[src/rtl/id_ex_alu_driver.sv]
// id_ex_alu_driver: ID/EX stage register with ALU-control decode and EX/MEM, MEM/WB operand forwarding
module id_ex_alu_driver #(
  parameter int B = 32
) (
  input  logic         clk,
  input  logic         reset,
  input  logic         stall,
  input  logic         flush,
  input  logic         id_valid,
  input  logic [1:0]   id_alu_op,
  input  logic [5:0]   id_funct,
  input  logic [5:0]   id_opcode,
  input  logic         id_alu_src,
  input  logic [4:0]   id_rs_num,
  input  logic [4:0]   id_rt_num,
  input  logic [B-1:0] id_rs_data,
  input  logic [B-1:0] id_rt_data,
  input  logic [B-1:0] id_imm,
  input  logic         exmem_reg_write,
  input  logic [4:0]   exmem_rd_num,
  input  logic [B-1:0] exmem_result,
  input  logic         memwb_reg_write,
  input  logic [4:0]   memwb_rd_num,
  input  logic [B-1:0] memwb_result,
  output logic [B-1:0] op1,
  output logic [B-1:0] op2,
  output logic [3:0]   alu_control,
  output logic [B-1:0] ex_store_data,
  output logic         ex_valid
);
  logic         valid;
  logic [3:0]   ctrl;
  logic         alu_src;
  logic [4:0]   rs_num;
  logic [4:0]   rt_num;
  logic [B-1:0] rs_data;
  logic [B-1:0] rt_data;
  logic [B-1:0] imm;
  logic [3:0]   code;
  logic [B-1:0] fa;
  logic [B-1:0] fb;
  always_comb begin
    code = 4'hf;
    case (id_alu_op)
      2'b00: code = 4'h0;
      2'b01: code = 4'h1;
      2'b10:
        case (id_funct)
          6'b100000, 6'b100001: code = 4'h0;
          6'b100010, 6'b100011: code = 4'h1;
          6'b100100: code = 4'h2;
          6'b100101: code = 4'h3;
          6'b100110: code = 4'h4;
          6'b100111: code = 4'h5;
          6'b101010: code = 4'h6;
          default:   code = 4'hf;
        endcase
      default:
        case (id_opcode)
          6'b001000, 6'b001001: code = 4'h0;
          6'b001100: code = 4'h2;
          6'b001101: code = 4'h3;
          6'b001110: code = 4'h4;
          6'b001010: code = 4'h6;
          default:   code = 4'hf;
        endcase
    endcase
  end
  always_ff @(posedge clk) begin
    if (reset || flush) begin
      valid   <= 1'b0;
      ctrl    <= '0;
      alu_src <= 1'b0;
      rs_num  <= '0;
      rt_num  <= '0;
      rs_data <= '0;
      rt_data <= '0;
      imm     <= '0;
    end else if (!stall) begin
      valid   <= id_valid;
      ctrl    <= code;
      alu_src <= id_alu_src;
      rs_num  <= id_rs_num;
      rt_num  <= id_rt_num;
      rs_data <= id_rs_data;
      rt_data <= id_rt_data;
      imm     <= id_imm;
    end
  end
  always_comb begin
    fa = (exmem_reg_write && |exmem_rd_num && exmem_rd_num == rs_num) ? exmem_result :
         (memwb_reg_write && |memwb_rd_num && memwb_rd_num == rs_num) ? memwb_result : rs_data;
    fb = (exmem_reg_write && |exmem_rd_num && exmem_rd_num == rt_num) ? exmem_result :
         (memwb_reg_write && |memwb_rd_num && memwb_rd_num == rt_num) ? memwb_result : rt_data;
  end
  assign ex_valid      = valid;
  assign op1           = valid ? fa : '0;
  assign op2           = valid ? (alu_src ? imm : fb) : '0;
  assign ex_store_data = valid ? fb : '0;
  assign alu_control   = valid ? ctrl : 4'h0;
endmodule

[config.mk]
export PLATFORM = ihp-sg13g2
export DESIGN_NAME = id_ex_alu_driver
export DESIGN_NICKNAME = d
export VERILOG_FILES = /design/src/rtl/id_ex_alu_driver.sv
export SDC_FILE = /design/constraint.sdc
export NUM_CORES = 1
export LEC_CHECK = 0
export BUFFER_PORTS_ARGS = -buffer_cell sg13g2_buf_4
export CAP_MARGIN = 20
export CORE_MARGIN = 22
export CORE_UTILIZATION = 47
export DETAILED_ROUTE_END_ITERATION = 16
export GPL_TIMING_DRIVEN = 1
export PLACE_DENSITY = 0.79
export SETUP_SLACK_MARGIN = 0.05
export SLEW_MARGIN = 20
export SYNTH_ARGS = -nofsm -noshare
export SYNTH_HDL_FRONTEND = slang
export SYNTH_SLANG_ARGS = --single-unit
[constraint.sdc]
create_clock -name clk -period 1.05 [get_ports clk]
set_input_delay 0.105 -clock clk [delete_from_list [all_inputs] [get_ports clk]]
set_output_delay 0.105 -clock clk [all_outputs]
set_load 0.005 [all_outputs]
Yosys cells after proc, flatten, opt, wreduce, memory -nomap -nowiden. Cells that the tools add are included. W data, S select, Z words.

Input bits: 202. Memories kept: 0. Latch bits: 0. Bits in read-only memories: 0. Bits in registers: 112. Memory bits (writable): 0. Output and inout port bits: 101. Logic and storage cells: 54.

Bitwise operators: 0. $add $sub $neg: 0. Reductions and logical operators: 13. Mux-type cells: 12. Divide/modulo/power cells: 0. Shift operators: 0. Equal/unequal tests: 21. $lt $le $gt $ge: 0. Multipliers: 0.

Operator list (count): $mux W32 (8); $eq A6 B6 Y1 const B (9); $eq A6 B4 Y1 const B (6); $pmux W4 S7 (1); $eq A5 B5 Y1 (4); $pmux W4 S5 (1); $pmux W4 S3 (1); $reduce_or A5 Y1 (2); $logic_and A1 B1 Y1 (6); $reduce_or A2 Y1 (3); $mux W4 (1); $eq A2 B1 Y1 const B (1); $eq A2 B2 Y1 const B (1); $logic_not A2 Y1 (1); $logic_or A1 B1 Y1 (1).

Longest topological paths before layout. Gate-level depths: netlist (run 1).

Depth in word-level cells: 7. Gate-level depth with buffers: 8. Mapped depth without buffers: 5.

Worst setup path after synthesis (run 1). Ideal clock, no wire load.

Kind: register -> output. From: register rt_num[2]. To: output op2[10]. Path buffers: 3. Setup slack: -0.056 ns. Stages on the path, launching flop included: 9. Arrival: 1.001 ns. Data required time: 0.945 ns. Path through: dfrbpq_1 xnor2_1 and4_1 buf_2 and2_1 buf_2 buf_4 a21oi_1 o21ai_1.

Word-level cells in the longest chain between the ends: 6. Elaborated cells on any way between the ends: 8. Classes of those cells: eq/ne (2); mux (4); reduce/logical (2).

RTL lines: start, declared (RTL line 35) `logic [4:0] rt_num;`; start signal, assigned (RTL line 84) `rt_num <= id_rt_num;`; $eq A5 B5 Y1 (RTL line 94) `(memwb_reg_write && |memwb_rd_num && memwb_rd_num == rt_num) ? memwb_result : rt_data;`; $logic_and A1 B1 Y1 (RTL line 94); $mux W32 (RTL line 94); $mux W32 * (RTL line 93) `fb = (exmem_reg_write && |exmem_rd_num && exmem_rd_num == rt_num) ? exmem_result :`; $mux W32 * (2 in a row) (RTL line 98) `assign op2 = valid ? (alu_src ? imm : fb) : '0;`; end, declared (RTL line 26) `output logic [B-1:0] op2,`.

Every way passes the cells marked *; elsewhere a longest branch is shown, timed or not.

Final worst setup path (run 1).
From: register rt_num[1]. To: output ex_store_data[12].

Word-level cells in the longest chain between the ends: 5. Elaborated cells on any way between the ends: 7. Classes of those cells: eq/ne (2); mux (3); reduce/logical (2).

RTL lines: $eq A5 B5 Y1 (RTL line 94); $logic_and A1 B1 Y1 (RTL line 94); $mux W32 (RTL line 94); $mux W32 * (RTL line 93); $mux W32 * (RTL line 99) `assign ex_store_data = valid ? fb : '0;`; end, declared (RTL line 28) `output logic [B-1:0] ex_store_data,`.

Marked as above.

==> impl_metrics.yaml, run 1 <==
setup_path:
  startpoint_type: "flop"
  crit_buf_inv: 5
  crit_path_top_delay_cell: "dfrbpq_2"
  crit_family: "buffers and inverters"
  cp_data_required_time_ns: 0.94
  ff2ff_path_depth: 4
  crit_chain: "or2_1 -> a221oi_1 -> buf_2 -> and2_2 -> buf_8 -> buf_16 -> a21oi_2 -> buf_1 -> a21oi_2 -> buf_4"
  cp_max_fo: 8
  r2r_end: "ex_valid"
  worst_setup_path_end_kind: "output pin"
  r2r_setup_slack_ns: 0.33
  worst_path_most_repeated_cell: "a21oi_2"
  worst_path_largest_cell_delay_ns: 0.20
  timing.rr.start: "ex_valid"
  arrival_ns: 1.65
  crit_type: "flop to output pin"
clocking:
  cts_inserted_buffers: 17
  clk_path_buf_depth: 2
  cts_root_buf: "buf_8"
  clk_pin_slew_worst_paths_ns: 0.03
  clkSinkCount: 112
  tritoncts: "built"
  htreeDepth: 4
  clkLatencyLatePin_ns: 0.30
layout:
  layout.nets: 1887
  drive_above_1_share_pct: 35.5
  stdcell_area_um2: 25100
  layout.cells.most_common_list: "buf_4 (294), a21oi_2 (142), a21oi_1 (131), buf_1 (128), nand2_1 (116)"
  multi_input_area_um2: 7810
  seqCellArea_um2: 5500
  fillers: 843
  final_common_cell: "buf_4"
  antenna_cells: 0
  syn_to_final_growth_pct: 83.4
route:
  drt_drc_violations_left: 0
  first_pass_iters: 6
  drt_wl_total_um: 55000
  detail-route-antenna-nets: 0
  via_per_inst: 6.13
  vias: 10400
  routedWlPerCell_um: 32.4
  drtIter0Drc: 906
floorplan:
  row_count: 44
  coreArea_um2: 28300
  die-area_um2: 46000
  die_h_um: 215
  die_w_um: 215
  n_tap_cell: 0
  io_pins: 303
  start_util_pct: 48.3
power_and_ir_drop:
  peakVddDrop_mv: 8.37
  power.leakage_nw: 517
  p_per_area_nw_per_um2: 462
sta:
  holdWs_ns: 0.0152
  slew-limit-headroom_pct: 86.5
  period_minus_slack_ns: 1.75
  fin_crit_sh_pct: 167
  hold_viol: 0
  tightest_slew_ns: 0.338
  finalSetupViolCount: 96
  final.setup_skew_ns: 0
  timing.final.ws_setup_ns: -0.702
  drv_fanout: 1
  rsz0062_at_grt: "yes"
  finalMaxSlewViolations: 0
  maxClockFrequency_mhz: 571
yosys:
  synth.top_cell.area_share_pct: 40.1
  ys_ff_latch: 112
  avgSynthCellArea_um2: 13.6
  synth_cells: 1009
  ys_types: 30
  post-synth-top-area-cell: "dfrbpq_1"
  ys_seq_area_share_pct: 40.1
  synth_compound_area_share_pct: 28.1
  synth_xor_xnor_area_share_pct: 1.91
  synth_comb_area_leader: "compound AO/OA/AOI/OAI gates"
  synthSimpleGateAreaFrac_pct: 21.3
  synth.area.top_cells: "dfrbpq_1 (40%), a21oi_1 (18%), nand2b_1 (7.3%)"
  synthMuxAreaShare_pct: 0
  ys.warnings.count: 1
  synth_area_um2: 13700
worst_hold_path:
  hold_path_depth: 3
  hold_path_end: "rt_data[28]"
  min_from: "id_rt_data[28]"
  hp-class: "input port to flop"
grt:
  grt_pass1_vias: 9772
  antenna_found_initial: 0
  track_usage_pct: 14.3
  grt_max_degree: 17
  grt_pass1_wl_um: 73400
  grt-ovfl-total: 0
run_status:
  failed_checks: "fanout limit, setup timing"
  outcome: "finished with violations"
placement:
  place_area_um2: 20400
  place_congestion: 0.627
  numPortBuffers: 302
  hpwl_um: 37300
flow_run:
  drv_cap: 0
-- worst min-delay path: stages --
cell	delay, ns
buf_4	0.06
nand2b_1	0.05
a21oi_1	0.07
-- registers in the layout, summed over array words and instances (netlist names) --
register and count:
rt_num 5, imm 32, rs_num 5, ctrl 4
ex_valid 1, rt_data 32, rs_data 32, alu_src 1
-- metal layers --
metal	track usage, %	part of all wire (%)	vias up	wire (µm)
Metal1	-	-	4812	-
Metal2	37.0	50	4871	27400
Metal3	20.7	40	713	22000
Metal4	1.69	10	13	5510
Metal5	0	0.20	-	110
-- how the worst max path moves through the flow --
| stage | startpoint | to | cells past startpoint |
|---|---|---|---|
| detailed placement | rt_num[1] | op2[17] | 9 |
| CTS | rt_num[1] | op2[23] | 9 |
| global placement | rt_num[1] | ex_store_data[25] | 9 |
| floorplan | rt_num[0] | ex_store_data[10] | 8 |
| finish | rt_num[1] | ex_store_data[12] | 10 |
| global route | rt_num[1] | ex_store_data[15] | 11 |
-- cells in the mapped netlist --
master	count
and3_1	32
o21ai_1	102
nor4_1	1
a21o_1	1
dfrbpq_1	112
a21oi_1	273
nor2b_1	4
nand2b_1	110
nor3_1	1
nand3b_1	2
buf_4	7
buf_8	9
nand3_1	4
xnor2_1	13
and2_1	39
nor2_1	2
nand2_1	118
and4_1	2
a22oi_1	32
xor2_1	5
nand2_2	1
buf_1	69
or4_1	3
nor4_2	2
a221oi_1	6
inv_1	40
tiehi	1
or2_1	3
buf_2	14
nand4_1	1
-- cells by family after synthesis --
group | count (synthesis)
buffers and inverters | 139
AO/OA/AOI/OAI | 414
AND/OR/NAND/NOR | 325
XOR/XNOR | 18
flip-flops | 112
other | 1
-- power by group --
group,internal [W],switching [W]
clock,0.00244,0.00128
combinational,0.00108,0.000799
sequential,0.00593,0.0000624
-- layout make-up --
cell class              instances  share of cell area [%]
repair buffers                645                    39.4
inverters                      40                   0.868
flip-flops and latches        112                    21.9
tie cells                     112                    3.24
multi-input cells             757                    31.1
clock buffers                  32                    3.42
-- repair_timing --
action	4_1_cts	5_1_grt
hold buffers	105	1
hold endpoints to repair	105	1
resized for setup	112	144
endpoints found under the setup margin	101	101
pin swaps	48	98
setup buffers	15	30
-- metrics by stage --
stage	setup TNS (ns)	cells	setup slack (ns)	utilization, %	total power, W
floorplan	-0.200	1120	-0.00428	-	0.00655
global placement	-27.55	1522	-0.343	71.9	0.00731
detailed placement	-28.86	1522	-0.352	71.9	0.00734
CTS	-56.04	1673	-0.663	84.1	0.0114
global route	-68.68	1698	-0.798	88.5	0.0119
finish	-58.42	1698	-0.702	88.5	0.0116
Note: power is estimated with default switching activity, not from simulation.
==> run 2, diff against run 1 <==
--- a/config.mk
+++ b/config.mk
@@ -5,13 +5,13 @@
 export SDC_FILE = /design/constraint.sdc
 export NUM_CORES = 1
 export LEC_CHECK = 0
-export BUFFER_PORTS_ARGS = -buffer_cell sg13g2_buf_4
 export CAP_MARGIN = 20
 export CORE_MARGIN = 22
-export CORE_UTILIZATION = 47
+export CORE_UTILIZATION = 55
 export DETAILED_ROUTE_END_ITERATION = 16
+export DONT_BUFFER_PORTS = 1
 export GPL_TIMING_DRIVEN = 1
-export PLACE_DENSITY = 0.79
+export PLACE_DENSITY = 0.75
 export SETUP_SLACK_MARGIN = 0.05
 export SLEW_MARGIN = 20
 export SYNTH_ARGS = -nofsm -noshare
==> run 2 against run 1 <==
  * The run ends with hold timing, fanout limit, setup timing unresolved
  * First-iteration DRC count is 16% higher
  * Non-clock buffer count down 327
  * Maximum frequency rose by 3.4%
  * Core utilization is 4.5 points lower
  * Clock skew is the same
  * Clock power about the same
  * Sequential share of layout area grew 4.9 points
  * Critical path type unchanged
  * Critical endpoint is now op1[30]
  * Largest cell class is now multi-input combinational cells
  * Highest routed layer unchanged
==> impl_metrics.yaml, run 2 (synthesized netlist as in run 1, its figures left out) <==
run_status:
  outcome: "finished with violations"
  failed_checks: "hold timing, fanout limit, setup timing"
power_and_ir_drop:
  power.leakage_nw: 474
  p_per_area_nw_per_um2: 536
  peakVddDrop_mv: 14.0
  total_power_w: 0.0110
clocking:
  clk_path_buf_depth: 2
  clk_pin_slew_worst_paths_ns: 0.03
  cts_root_buf: "buf_8"
  clkSinkCount: 112
  tritoncts: "built"
  clkLatencyLatePin_ns: 0.30
  htreeDepth: 4
  cts_inserted_buffers: 17
layout:
  fillers: 764
  layout.cells.most_common_list: "a21oi_1 (159), dlygate4sd3_1 (137), nand2_1 (116), a21oi_2 (114), tiehi (112)"
  layout.nets: 1560
  antenna_cells: 0
  syn_to_final_growth_pct: 49.9
  finalNonFillerCells: 1370
  final_common_cell: "a21oi_1"
  multi_input_area_um2: 7660
  seqCellArea_um2: 5500
  top_regs: "imm: 32 flops, rs_data: 32 flops, rt_data: 32 flops"
  drive_above_1_share_pct: 18.6
sta:
  holdWs_ns: -0.0398
  rsz0062_at_grt: "yes"
  slew-limit-headroom_pct: 90.0
  period_minus_slack_ns: 1.69
  timing.final.ws_setup_ns: -0.644
  tightest_slew_ns: 0.251
  finalSetupViolCount: 96
  final.setup_skew_ns: 0
  drv_fanout: 1
  maxClockFrequency_mhz: 590
  finalMaxSlewViolations: 0
  hold_viol: 39
  fin_crit_sh_pct: 161
grt:
  grt-ovfl-total: 0
  grt_pass1_wl_um: 66300
  track_usage_pct: 14.4
  antenna_found_initial: 0
  grt_pass1_vias: 8395
  grt_max_degree: 214
setup_path:
  startpoint_type: "flop"
  worst_path_largest_cell_delay_ns: 0.21
  ff2ff_path_depth: 3
  crit_buf_inv: 3
  cp-startpoint: "rs_num[4]"
  worst_setup_path_end_kind: "output pin"
  cp_max_fo: 4
  timing.rr.start: "rs_data[5]"
  crit_chain: "or2_1 -> a221oi_1 -> buf_4 -> nand2_2 -> buf_4 -> buf_1 -> a21oi_1 -> a21oi_1"
  cp_data_required_time_ns: 0.94
  r2r_end: "rs_data[5]"
  crit_type: "flop to output pin"
  arrival_ns: 1.59
  r2r_setup_slack_ns: 0.12
  crit_path_top_delay_cell: "dfrbpq_1"
  crit_family: "compound AO/OA/AOI/OAI gates"
route:
  detail-route-antenna-nets: 0
  routedWlPerCell_um: 36.1
  dr_wl_metal3_um: 20200
  top_layer_used: "Metal5"
  drtIter0Drc: 1047
  drt-metal2-wl_um: 24300
  via_per_inst: 6.92
  drt_drc_violations_left: 0
  vias: 9484
  drt_wl_total_um: 49500
  first_pass_iters: 5
  routed-wl-metal4_um: 4780
flow_run:
  drv_cap: 0
worst_hold_path:
  hold_path_depth: 1
  hold_path_end: "ctrl[0]"
  hp-class: "input port to flop"
  min_from: "stall"
floorplan:
  die_h_um: 202
  die_w_um: 202
  io_pins: 303
  row_count: 41
  start_util_pct: 56.1
  n_tap_cell: 0
  coreArea_um2: 24400
  die-area_um2: 40700
placement:
  dp_cells: 1161
  hpwl_um: 31900
  place_congestion: 0.635
  numPortBuffers: 0
## run 2: area by class of cell
type | instances | area share (%)
clock buffer | 31 | 4.15
inverter | 40 | 1.06
timing repair buffer | 318 | 26.6
tie | 112 | 3.96
sequential | 112 | 26.8
multi-input combinational | 757 | 37.3
## run 2: worst reg2reg max path, stage delays in order, from the launching register on
cell,delay (ns)
dfrbpq_1,0.21
nand2_1,0.11
a21oi_1,0.10
dlygate4sd3_1,0.39
## run 2: through the flow
| stage | utilization [%] | worst slack (ns) | TNS (ns) | area (µm²) |
|---|---|---|---|---|
| after global routing | 84.0 | -0.743 | -63.75 | 20500 |
| after detailed placement | 63.9 | -0.285 | -21.56 | 15600 |
| after global placement | 63.9 | -0.282 | -20.44 | 15600 |
| final | 84.0 | -0.644 | -54.52 | 20500 |
| after floorplan | - | -0.00428 | -0.200 | 14800 |
| after CTS | 81.3 | -0.535 | -48.70 | 19800 |
## run 2: what timing repair did
| action | CTS | global route |
|---|---|---|
| endpoints found under the hold margin | 112 | 0 |
| endpoints found under the setup margin | 100 | 107 |
| pin swaps | 64 | 57 |
| hold buffers | 138 | 0 |
| gates resized for setup | 143 | 40 |
| setup buffers | 16 | 23 |
## run 2: worst max-delay path by stage
stage	to	slack, ns	cells past startpoint
after floorplan	ex_store_data[10]	-0.004	8
after global placement	op2[2]	-0.28	8
after detailed placement	op1[19]	-0.28	8
after CTS	op2[18]	-0.54	8
after global routing	op1[30]	-0.74	8
final	op1[30]	-0.64	8
## run 2: per-layer routing
metal / vias to the layer above / track usage (%)
Metal1: 4138 / -
Metal2: 4552 / 37.2
Metal3: 774 / 21.7
Metal5: - / 0
Metal4: 20 / 0.636
## run 2: report_power, final
| part | internal, W | switching (W) |
|---|---|---|
| registers | 0.00593 | 0.0000560 |
| clock network | 0.00243 | 0.00131 |
| logic | 0.000695 | 0.000570 |
==> run 3, diff against run 2 <==
--- a/config.mk
+++ b/config.mk
@@ -5,13 +5,13 @@
 export SDC_FILE = /design/constraint.sdc
 export NUM_CORES = 1
 export LEC_CHECK = 0
+export BUFFER_PORTS_ARGS = -buffer_cell sg13g2_buf_4
 export CAP_MARGIN = 20
 export CORE_MARGIN = 22
-export CORE_UTILIZATION = 55
+export CORE_UTILIZATION = 47
 export DETAILED_ROUTE_END_ITERATION = 16
-export DONT_BUFFER_PORTS = 1
 export GPL_TIMING_DRIVEN = 1
-export PLACE_DENSITY = 0.75
+export PLACE_DENSITY_LB_ADDON = 0.05
 export SETUP_SLACK_MARGIN = 0.05
 export SLEW_MARGIN = 20
 export SYNTH_ARGS = -nofsm -noshare
==> run 3 against run 2 <==
  * Routed wire length is 20% higher
  * Global-route usage is 0.16 points higher
  * Clock power rose by 1%
  * The flow finishes with violations (fanout limit, setup timing)
  * Via count increased by 16%
  * Critical path depth rose by 2
==> impl_metrics.yaml, run 3 (synthesized netlist as in run 1, its figures left out) <==
setup_path:
  crit_type: "flop to output pin"
  cp_max_fo: 8
  startpoint_type: "flop"
  ff2ff_path_depth: 6
  arrival_ns: 1.69
  worst_setup_path_end_kind: "output pin"
  timing.rr.start: "ex_valid"
  cp_data_required_time_ns: 0.94
  r2r_end: "ex_valid"
  r2r_setup_slack_ns: 0.26
layout:
  antenna_cells: 0
  stdcell_area_um2: 25800
  drive_above_1_share_pct: 36.9
  final_common_cell: "buf_4"
  layout.nets: 1913
  top_regs: "imm: 32 flops, rs_data: 32 flops, rt_data: 32 flops"
  syn_to_final_growth_pct: 88.9
  fillers: 720
  finalNonFillerCells: 1724
  layout.cells.most_common_list: "buf_4 (290), a21oi_2 (148), a21oi_1 (125), buf_1 (122), nand2_1 (115)"
worst_hold_path:
  hp-class: "input port to flop"
  hold_path_end: "rs_data[21]"
  min_from: "id_rs_data[21]"
  hold_path_depth: 3
power_and_ir_drop:
  peakVddDrop_mv: 6.23
  switching_share_pct: 19.2
  power.leakage_nw: 508
  p_per_area_nw_per_um2: 454
  switchingPower_w: 0.00226
  p_int_w: 0.00948
  seq_power_share_pct: 51.0
  clockPowerShare_pct: 32.3
  combPwrFrac_pct: 16.7
clocking:
  clk_pin_slew_worst_paths_ns: 0.03
  tritoncts: "built"
  cts_root_buf: "buf_8"
  htreeDepth: 4
  clk_path_buf_depth: 2
  cts_inserted_buffers: 17
  clkSinkCount: 112
  clkLatencyLatePin_ns: 0.30
sta:
  finalSetupViolCount: 100
  fin_crit_sh_pct: 171
  drv_fanout: 1
  holdWs_ns: 0.0402
  rsz0062_at_grt: "yes"
  tightest_slew_ns: 0.292
  tns_ns: -60.18
  finalMaxSlewViolations: 0
  hold_viol: 0
  final.setup_skew_ns: 0
  period_minus_slack_ns: 1.80
  timing.final.ws_setup_ns: -0.748
  maxClockFrequency_mhz: 556
  slew-limit-headroom_pct: 88.4
route:
  drt_wl_total_um: 59400
  via_per_inst: 6.36
  routedWlPerCell_um: 34.5
  detail-route-antenna-nets: 0
  first_pass_iters: 7
  vias: 11000
  drt_drc_violations_left: 0
  drtIter0Drc: 1089
placement:
  place_area_um2: 20600
  dp_cells: 1526
  hpwl_um: 36600
  place_congestion: 0.611
  numPortBuffers: 302
grt:
  track_usage_pct: 14.6
  grt-ovfl-total: 0
  antenna_found_initial: 0
  grt_pass1_vias: 9988
  grt_max_degree: 17
  grt_pass1_wl_um: 74900
floorplan:
  start_util_pct: 48.3
  coreArea_um2: 28300
  die-area_um2: 46000
  die_w_um: 215
  n_tap_cell: 0
  row_count: 44
  io_pins: 303
  die_h_um: 215
run_status:
  failed_checks: "fanout limit, setup timing"
  outcome: "finished with violations"
flow_run:
  drv_cap: 0
[run 3: power by group through the flow]
stage               Combinational [W]  Clock (W)  Sequential [W]
finish                        0.00196    0.00379         0.00599
global route                  0.00206    0.00396         0.00600
CTS                           0.00168    0.00376         0.00598
detailed placement            0.00131          0         0.00604
global placement              0.00129          0         0.00603
floorplan                    0.000533          0         0.00602
[run 3: worst max path at each step]
stage	start	endpoint	slack, ns	cells past startpoint
global placement	rs_num[4]	op1[16]	-0.30	9
CTS	rt_num[1]	op2[23]	-0.62	9
floorplan	rt_num[0]	ex_store_data[10]	-0.004	8
detailed placement	rs_num[4]	op1[22]	-0.32	9
finish	rt_num[1]	op2[22]	-0.75	10
global route	rt_num[1]	op2[22]	-0.84	10
[run 3: worst max-delay path: stages (launching register included)]
cell      delay (ns)
dfrbpq_2        0.20
or2_1           0.11
a221oi_1        0.17
buf_2           0.13
and2_2          0.13
buf_8           0.11
buf_16          0.08
buf_16          0.06
a21oi_2         0.09
o21ai_1         0.17
buf_4           0.14
[run 3: area by class of cell]
cell class / count / area [µm²] / area share (%)
tie cells: 112 / 813 / 3.15
multi-input cells: 757 / 7840 / 30.4
clock buffers: 32 / 858 / 3.32
repair buffers: 671 / 10600 / 41.0
flip-flops and latches: 112 / 5500 / 21.3
inverters: 40 / 218 / 0.843
[run 3: stage by stage]
stage / setup WS (ns) / util, % / power (W)
floorplan: -0.00428 / - / 0.00655
global placement: -0.301 / 72.5 / 0.00732
detailed placement: -0.318 / 72.5 / 0.00734
CTS: -0.622 / 86.5 / 0.0114
global route: -0.840 / 91.2 / 0.0120
finish: -0.748 / 91.2 / 0.0117
[run 3: per-layer routing]
layer,wire (µm),part of all wire (%),GRT usage [%],vias up
Metal3,23500,40,21.7,847
Metal1,-,-,-,4855
Metal5,54,0.091,0,-
Metal4,6480,11,1.38,12
Metal2,29300,49,37.3,5252
[run 3: what timing repair did]
| item | CTS | global route |
|---|---|---|
| cloned | 0 | 0 |
| setup buffers | 18 | 40 |
| gates resized for setup | 169 | 107 |
| pin swaps | 103 | 72 |
| endpoints found under the setup margin | 101 | 101 |
| hold buffers | 108 | 1 |
| hold endpoints to repair | 108 | 1 |
